===== src/rtl/crossbar_pkg.sv =====
// Shared types and helpers for the N x M packet crossbar: select-width
// function, the per-output control field {en, sel} and its extraction helper.
package crossbar_pkg;

  localparam int MAX_SEL_W = 8;

  typedef struct packed {
    logic                 en;
    logic [MAX_SEL_W-1:0] sel;
  } ctrl_field_t;

  function automatic int sel_width(input int n_inputs);
    return (n_inputs > 1) ? $clog2(n_inputs) : 1;
  endfunction

  // raw holds one output's field right-aligned: enable at bit sel_w, select below it.
  function automatic ctrl_field_t get_field(input logic [MAX_SEL_W:0] raw, input int sel_w);
    ctrl_field_t f;
    f.en  = raw[sel_w];
    f.sel = '0;
    for (int b = 0; b < MAX_SEL_W; b++) begin
      if (b < sel_w) f.sel[b] = raw[b];
    end
    return f;
  endfunction

endpackage


===== src/rtl/crossbar_out_buf.sv =====
// One-entry val/rdy pipe buffer: a full flag plus data register, accepting a
// new entry in the same cycle the held entry is dequeued.
module crossbar_out_buf #(
  parameter int BIT_WIDTH = 32
) (
  input  logic                 clk,
  input  logic                 reset,
  input  logic                 enq_val,
  output logic                 enq_rdy,
  input  logic [BIT_WIDTH-1:0] enq_msg,
  output logic                 deq_val,
  input  logic                 deq_rdy,
  output logic [BIT_WIDTH-1:0] deq_msg,
  output logic                 full
);

  logic                 full_q;
  logic [BIT_WIDTH-1:0] data_q;

  assign enq_rdy = !full_q || deq_rdy;

  always_ff @(posedge clk) begin
    if (reset) begin
      full_q <= 1'b0;
      data_q <= '0;
    end else if (enq_val && enq_rdy) begin
      full_q <= 1'b1;
      data_q <= enq_msg;
    end else if (deq_rdy) begin
      full_q <= 1'b0;
    end
  end

  assign deq_val = full_q;
  assign deq_msg = data_q;
  assign full    = full_q;

endmodule


===== src/rtl/crossbar_nxm.sv =====
// N-input x M-output packet crossbar routed by a stored control word.
// Define CROSSBAR_OUT_BUF_EN for a registered one-entry buffer on every output.
module crossbar_nxm
  import crossbar_pkg::*;
#(
  parameter int BIT_WIDTH = 32,
  parameter int N_INPUTS  = 2,
  parameter int N_OUTPUTS = 2,
  localparam int SEL_W    = sel_width(N_INPUTS),
  localparam int CTRL_W   = N_OUTPUTS * (SEL_W + 1)
) (
  input  logic                           clk,
  input  logic                           reset,
  input  logic [BIT_WIDTH*N_INPUTS-1:0]  recv_msg,
  input  logic [N_INPUTS-1:0]            recv_val,
  output logic [N_INPUTS-1:0]            recv_rdy,
  output logic [BIT_WIDTH*N_OUTPUTS-1:0] send_msg,
  output logic [N_OUTPUTS-1:0]           send_val,
  input  logic [N_OUTPUTS-1:0]           send_rdy,
  input  logic [CTRL_W-1:0]              control,
  input  logic                           control_val,
  output logic                           control_rdy
);

  // Handshakes: a transfer happens on a channel in a cycle where val && rdy.
  // An input is ready only when every enabled output selecting it can accept,
  // so a fanned-out message reaches all of its outputs in the same cycle.

  logic [CTRL_W-1:0]    ctrl_q;
  logic [MAX_SEL_W:0]   raw   [N_OUTPUTS];
  ctrl_field_t          fld   [N_OUTPUTS];
  logic [N_OUTPUTS-1:0] out_en;
  logic [N_OUTPUTS-1:0] out_rdy;
  logic [N_OUTPUTS-1:0] enq_val;
  logic [BIT_WIDTH-1:0] enq_msg [N_OUTPUTS];
  logic [N_INPUTS-1:0]  fire;
  logic                 any_sel;
  logic                 all_rdy;

  always_ff @(posedge clk) begin
    if (reset) ctrl_q <= '0;
    else if (control_val && control_rdy) ctrl_q <= control;
  end

  // Out-of-range selects fold into the disabled case.
  always_comb begin
    for (int o = 0; o < N_OUTPUTS; o++) begin
      raw[o]         = '0;
      raw[o][SEL_W:0] = ctrl_q[o*(SEL_W+1) +: SEL_W+1];
      fld[o]         = get_field(raw[o], SEL_W);
      out_en[o]      = fld[o].en && (int'(fld[o].sel) < N_INPUTS);
    end
  end

  always_comb begin
    recv_rdy = '0;
    any_sel  = 1'b0;
    all_rdy  = 1'b1;
    for (int i = 0; i < N_INPUTS; i++) begin
      any_sel = 1'b0;
      all_rdy = 1'b1;
      for (int o = 0; o < N_OUTPUTS; o++) begin
        if (out_en[o] && int'(fld[o].sel) == i) begin
          any_sel = 1'b1;
          all_rdy = all_rdy && out_rdy[o];
        end
      end
      recv_rdy[i] = any_sel && all_rdy;
    end
  end

  assign fire = recv_val & recv_rdy;

  always_comb begin
    for (int o = 0; o < N_OUTPUTS; o++) begin
      enq_val[o] = 1'b0;
      enq_msg[o] = '0;
      for (int i = 0; i < N_INPUTS; i++) begin
        if (out_en[o] && int'(fld[o].sel) == i) begin
          enq_val[o] = fire[i];
          enq_msg[o] = recv_msg[i*BIT_WIDTH +: BIT_WIDTH];
        end
      end
    end
  end

`ifdef CROSSBAR_OUT_BUF_EN
  logic [N_OUTPUTS-1:0] buf_full;

  for (genvar o = 0; o < N_OUTPUTS; o++) begin : g_buf
    crossbar_out_buf #(.BIT_WIDTH(BIT_WIDTH)) u_buf (
      .clk     (clk),
      .reset   (reset),
      .enq_val (enq_val[o]),
      .enq_rdy (out_rdy[o]),
      .enq_msg (enq_msg[o]),
      .deq_val (send_val[o]),
      .deq_rdy (send_rdy[o]),
      .deq_msg (send_msg[o*BIT_WIDTH +: BIT_WIDTH]),
      .full    (buf_full[o])
    );
  end

  // Routing may only change once no buffered message could be misattributed.
  assign control_rdy = ~|buf_full;
`else
  assign out_rdy     = send_rdy;
  assign send_val    = enq_val;
  assign control_rdy = 1'b1;

  for (genvar o = 0; o < N_OUTPUTS; o++) begin : g_pass
    assign send_msg[o*BIT_WIDTH +: BIT_WIDTH] = enq_msg[o];
  end
`endif

endmodule

===== config.mk =====
export PLATFORM = ihp-sg13g2
export DESIGN_NAME = crossbar_nxm
export DESIGN_NICKNAME = d
export VERILOG_FILES = /design/src/rtl/crossbar_pkg.sv /design/src/rtl/crossbar_out_buf.sv /design/src/rtl/crossbar_nxm.sv
export SDC_FILE = /design/constraint.sdc
export NUM_CORES = 1
export LEC_CHECK = 0
export ABC_AREA = 1
export BUFFER_PORTS_ARGS = -buffer_cell sg13g2_buf_4
export CAP_MARGIN = 0
export CORE_ASPECT_RATIO = 0.9
export CORE_UTILIZATION = 40
export DETAILED_ROUTE_END_ITERATION = 8
export GPL_ROUTABILITY_DRIVEN = 0
export PLACE_DENSITY = 0.95
export SLEW_MARGIN = 15
export SYNTH_ARGS = -nofsm -noshare
export SYNTH_HDL_FRONTEND = slang
export SYNTH_HIERARCHICAL = 1
export SYNTH_SLANG_ARGS = --single-unit

===== constraint.sdc =====
create_clock -name clk -period 1.7 [get_ports clk]
set_clock_uncertainty 0.15 [all_clocks]
set_input_delay 0.085 -clock clk [delete_from_list [all_inputs] [get_ports clk]]
set_output_delay 0.085 -clock clk [all_outputs]
set_load 0.02 [all_outputs]

==> metrics.md, run 1 <==
| Metric | Value |
|---|---|
| Ranking of synthesized cells by area | `o21ai_1 (32%), nand2_1 (26%), inv_1 (11%)` |
| Hpwl dp | `approximately 8000 µm` |
| Drt total wl | `slightly above 9000 µm` |
| Max-cap violations | `0` |
| Max-fanout violation count | `0` |
| Sw Pwr | `0.219 mW` |
| Post-CTS Setup Inserts | `0` |
| Vias in the first global route | `slightly below 2000` |
| WHS | `a little over 10 ps` |
| Slew Viols, Final | `0` |
| H-tree depth | `1` |
| Io pins | `between 100 and 150` |
| Overall routing resource usage | `a little under an eighth` |
| Min-delay worst type | `input pin to register` |
| Area share of the largest cell type after synthesis | `between 30% and 40%` |
| Final worst path period need | `1430 ps` |
| First-pass GRT wire length | `approximately 14000 µm` |
| Crit path max fanout | `8` |
| Area of the core | `~4700 µm²` |
| Seq pwr share | `22.5%` |
| Drt drc | `0` |
| Crit share post-route | `about 84%` |
| Biggest register | `ctrl_q` |
| Initial antenna violation count | `0` |
| Largest registers | `ctrl_q: 4 flops` |
| Worst hold path stage count | `3` |
| Final Hold Viols | `0` |
| Setup_tns | `0 ps` |
| Synth cell count leaders | `nand2_1 (70), o21ai_1 (68), inv_1 (39), buf_1 (7), buf_8 (6)` |
| Post-Synthesis Cells | `216` |
| Num rows | `17` |
| Antenna-violating nets left | `0` |
| Initial core utilization | `41.5%` |
| Worst-path cell chain | `inv_4, nor2_2, buf_1, buf_1, nand2_1, o21ai_1, buf_4` |
| Peak supply drop | `0.00225 V` |
| Status | `finished clean` |
| #FFs+latches synth | `4` |
| Tap cells | `0` |
| RSZ-0062 raised after global routing | `false` |
| Worst slew pin tran | `approximately 180 ps` |
| Via count | `1984` |
| Cell Pwr Density | `between 150 and 200 nW/µm²` |
| Top-count cell post-synth | `nand2_1` |
| Clk sink count | `4` |
| Sequential share of the synthesized area | `between 10% and 20%` |
| P_leak | `~89 nW` |
| Pint | `around 0.4 mW` |
| Share of layout cells above drive strength 1 | `approximately 41%` |
| Clock-pin slew on the worst setup and hold paths | `approximately 30 ps` |
| CP peak stage delay | `approximately 230 ps` |
| Clock share of power | `14.5%` |
| Die footprint | `11000 µm²` |
| Max Buffers Root-to-Sink | `2` |
| Yosys cell types | `16` |
| Worst setup SP type | `register` |
| Req. time, crit path | `1460 ps` |
| Max-slew headroom | `93.0%` |
| Synth Area per Inst | `~9.0 µm²` |
| 1st-iter DRT viols | `107` |
| Fmax achieved | `700 MHz` |
| CP most frequent cell | `buf_1` |
| NumNets Final | `around 460` |
| Synth Flop Type | `dfrbpq_1` |
| Sw frac | `a little over a third` |
| Yosys warnings | `3` |
| TritonCTS clock tree | `built` |
| Chip width | `between 100 and 150 µm` |
| Worst path slowest cell | `dfrbpq_1` |
| R2r worst-path depth | `3` |
| Post-DR wirelength/cell | `~24 µm` |
| Latest clock arrival within the worst-skew pair | `~150 ps` |
| PortBufs | `~140` |
| Gr ovfl total | `0` |
| Util after Layout | `between 80% and 90%` |
| Pre-Repair DR Iteration Count | `4` |
| Mapped Area | `roughly 1900 µm²` |
| Area leader, netlist | `o21ai_1` |
| Setup Viol. Count Final | `0` |
| Via density per instance | `around 5.2` |
| Comb pwr share | `62.9%` |
| Die height | `about 100 µm` |
| Antenna diodes | `0` |
| Largest net degree at the start of global routing | `9` |
| TritonCTS Buffers | `3` |
| CP Class | `register to output port` |
| Max reg flops | `4` |
| Area grow syn2layout | `111%` |
| Worst path arrival time | `approximately 1200 ps` |
| CP endpoint kind | `output port` |
| Resized Gates After CTS | `0` |
| Root buf cell | `buf_4` |
-- final cells by class --
class / instances / area [µm²]
fill: 176 / 584
multi-input combinational: 157 / 1320
inverter: 41 / 234
sequential: 4 / 196
clock buffer: 3 / 43.5
timing repair buffer: 168 / 2280
tie: 5 / 36.3
-- cells in the final DEF, fill, tap and decap left out --
master	Yosys	routed
nor2b_2	1	1
dfrbpq_1	4	4
a21oi_1	4	4
inv_4	2	2
buf_4	0	145
nand2_2	5	5
nand4_1	2	2
o21ai_1	68	68
nand3_1	3	3
nor2_2	2	2
inv_1	39	39
and2_1	1	1
tiehi	1	5
nand2_1	70	70
buf_1	7	23
nand2b_1	1	1
dlygate4sd3_1	0	3
-- power by group through the flow --
stage               logic (mW)  registers [mW]  clock network, mW
finish                   0.389           0.139             0.0896
CTS                      0.386           0.139             0.0882
global route             0.415           0.140             0.0952
detailed placement       0.379           0.140                  0
floorplan                0.159           0.139                  0
global placement         0.371           0.140                  0
-- through the flow --
stage	total power, mW	worst slack [ps]	std cells	cell area [µm²]
after CTS	0.613	286	378	4100
after floorplan	0.299	752	220	1980
final	0.618	271	378	4100
after global routing	0.650	165	378	4100
after global placement	0.510	497	372	4010
after detailed placement	0.519	453	372	4010
-- worst paths after layout --
check / from / end / slack [ps]
setup / recovery: ctrl_q[3] / send_msg[53] / 270
hold / removal: control[3] / ctrl_q[3] / 10
setup reg to reg: ctrl_q[2] / ctrl_q[2] / 660
hold reg to reg: ctrl_q[3] / ctrl_q[3] / 190
-- worst max-delay path, delay by kind of cell, from the launching register on --
family | cells | cell delay, ps
simple gates | 2 | 220
flops | 1 | 230
buf+inv | 4 | 510
compound gates | 1 | 70
-- layer usage --
| metal | part of all wire [%] | wire, µm | global-route usage (%) |
|---|---|---|---|
| Metal3 | 43 | 3930 | 16.5 |
| Metal4 | 4.5 | 412 | 1.04 |
| Metal5 | 0 | 0 | 0 |
| Metal2 | 53 | 4850 | 30.0 |
-- timing repair --
| action | 4_1_cts | 5_1_grt |
|---|---|---|
| hold buffers | 3 | 0 |
| setup endpoints to repair | 0 | 0 |
| endpoints found under the hold margin | 2 | 0 |
-- cell families after synthesis --
logic type / count (synthesis) / share of synthesized area (%)
buf+inv: 54 / 21.9
flops: 4 / 10.1
compound gates: 72 / 33.6
simple gates: 85 / 34.1
other cells: 1 / 0.373
Note: power is estimated with default switching activity, not from simulation.
==> run 2, diff against run 1 <==
- ABC_AREA: 1 -> 0
- CORE_UTILIZATION: 40 -> 36
- PLACE_DENSITY: 0.95 -> 0.86
- clock period: 1.7 -> 1.3 ns (I/O delays scaled with it)
==> run 2 against run 1 <==
Net effect: register-to-register slack worse by 520 ps; global-route usage down 1.8 points; largest power group unchanged; wire length up 2.3%; clock power up 35%; sequential power up 30%; critical path type unchanged; critical endpoint is now send_msg[55]; hold slack better by 180 ps; sequential cell count unchanged.
==> metrics.md, run 2 <==
| Metric | Value |
|---|---|
| Status | `finished clean` |
| NumNets Final | `460` |
| Comb pwr share | `between 60% and 70%` |
| Final Hold Viols | `0` |
| Top-count cell post-synth | `nand2_1` |
| Post-Synthesis Cells | `217` |
| Cell Pwr Density | `172 nW/µm²` |
| Non-Filler Instances | `roughly 380` |
| Max reg flops | `4` |
| Crit path max fanout | `8` |
| Antenna-violating nets left | `0` |
| Largest registers | `ctrl_q: 4 flops` |
| Worst setup SP type | `register` |
| Pre-CTS setup slack | `approximately 190 ps` |
| Pre-Repair DR Iteration Count | `6` |
| Final worst path period need | `1200 ps` |
| Max Buffers Root-to-Sink | `2` |
| 1st-iter DRT viols | `110` |
| CP Class | `register to output port` |
| H-tree depth | `1` |
| WHS | `189 ps` |
| Initial core utilization | `between 30% and 40%` |
| Drt total wl | `9400 µm` |
| Tap cells | `0` |
| Latest clock arrival within the worst-skew pair | `around 160 ps` |
| Area share of the largest cell type after synthesis | `between 20% and 30%` |
| Area grow syn2layout | `98.9%` |
| Fillers | `~280` |
| Root buf cell | `buf_4` |
| P_leak | `139 nW` |
| Io pins | `roughly 140` |
| Synth cell count leaders | `nand2_1 (73), a21oi_1 (37), and2_1 (35), mux2_1 (33), buf_1 (10)` |
| DP Cell Count | `371` |
| Setup_tns | `0 ps` |
| Sequential share of the synthesized area | `8.44%` |
| Req. time, crit path | `1090 ps` |
| Total power | `a little under 0.8 mW` |
| First-pass GRT wire length | `around 14000 µm` |
| RSZ-0062 raised after global routing | `false` |
| Sw Pwr | `between 0.2 and 0.25 mW` |
| Vias in the first global route | `slightly above 2000` |
| Min-delay worst type | `input pin to output port` |
| Biggest register | `ctrl_q` |
| Sw frac | `31.1%` |
| Synth Flop Type | `dfrbpq_1` |
| Commonest non-fill, non-tap cell in the layout | `buf_4` |
| Slew Viols, Final | `0` |
| Drt drc | `0` |
| Worst path arrival time | `slightly below 1000 ps` |
| Die height | `111 µm` |
| Num rows | `19` |
| Hpwl dp | `between 8000 and 9000 µm` |
| Peak supply drop | `approximately 0.0019 V` |
| Area of the core | `approximately 6000 µm²` |
| Fmax achieved | `831 MHz` |
| TritonCTS clock tree | `built` |
| Die footprint | `about 13000 µm²` |
| Largest net degree at the start of global routing | `9` |
| Ranking of synthesized cells by area | `mux2_1 (26%), nand2_1 (23%), a21oi_1 (14%)` |
| Yosys cell types | `18` |
| Chip width | `120 µm` |
| Setup slack after layout | `around 96 ps` |
| Worst slew pin tran | `roughly 240 ps` |
| Initial antenna violation count | `0` |
| Crit share post-route | `around 93%` |
| Antenna diodes | `0` |
| Area leader, netlist | `mux2_1` |
| Mapped Area | `2320 µm²` |
| Post-DR wirelength/cell | `around 25 µm` |
| Setup Viol. Count Final | `0` |
| Clk sink count | `4` |
| Max-fanout violation count | `0` |
| Pint | `between 0.5 and 0.6 mW` |
| Yosys warnings | `3` |
| Overall routing resource usage | `9.53%` |
| PortBufs | `142` |
| Max-cap violations | `0` |
| Max-slew headroom | `90.3%` |
| Via count | `between 1500 and 2000` |
| #FFs+latches synth | `4` |
| Clock-pin slew on the worst setup and hold paths | `about 30 ps` |
| CP endpoint kind | `output port` |
| Synth Area per Inst | `between 10 and 15 µm²` |
| Via density per instance | `between 4 and 5` |
| Share of layout cells above drive strength 1 | `around 40%` |
| Commonest non-fill, non-tap cells in the layout | `buf_4 (146), nand2_1 (73), a21oi_1 (37)` |
| Gr ovfl total | `0` |
| Seq pwr share | `a little under a quarter` |
| Clock share of power | `about 15%` |
| TritonCTS Buffers | `3` |
[run 2: timing repair]
action	CTS	global route
endpoints found under the hold margin	4	0
setup buffers	0	0
endpoints found under the setup margin	0	26
resized for setup	0	6
hold buffers	9	0
[run 2: power groups by stage]
stage	sequential (mW)	clock (mW)	combinational, mW
detailed placement	0.181	0	0.472
global route	0.182	0.131	0.529
floorplan	0.178	0	0.219
global placement	0.180	0	0.466
CTS	0.180	0.123	0.490
finish	0.181	0.121	0.492
[run 2: path summary, 6_finish.rpt]
check                    from            to  slack, ps  cells past startpoint
setup / recovery    ctrl_q[2]  send_msg[55]        100                      4
hold / removal    send_rdy[0]   send_val[0]        190                      4
setup reg to reg    ctrl_q[0]     ctrl_q[0]        140                      4
hold reg to reg     ctrl_q[1]     ctrl_q[1]        210                      2
[run 2: area by class of cell]
class	count	area, µm²	area share [%]
clock buffers	3	43.5	0.943
inverters	2	12.7	0.275
multi-input cells	191	1910	41.3
flip-flops and latches	4	198	4.28
tie cells	5	36.3	0.786
repair buffers	178	2420	52.4
[run 2: layer usage]
| layer | global-route usage (%) | routed length (µm) | vias up |
|---|---|---|---|
| Metal1 | - | - | 1049 |
| Metal2 | 23.7 | 4890 | 824 |
| Metal5 | 0 | 0 | - |
| Metal3 | 15.3 | 4320 | 28 |
| Metal4 | 0 | 188 | 0 |
[run 2: through the flow]
stage	utilization (%)	cell area, µm²
finish	76.6	4620
global route	76.6	4620
CTS	76.3	4600
detailed placement	73.2	4410
global placement	73.2	4410
floorplan	-	2350
[run 2: worst max-delay path: stages (launching register included)]
cell,delay (ps)
dfrbpq_2,210
buf_1,230
mux2_1,220
and2_1,80
buf_4,80
[run 2: cells by family after synthesis]
group	Yosys count	share of synthesized area, %
AO/OA/AOI/OAI	38	14.8
buffers and inverters	21	9.14
flip-flops	4	8.44
multiplexers	33	25.8
other	1	0.313
AND/OR/NAND/NOR	120	41.5
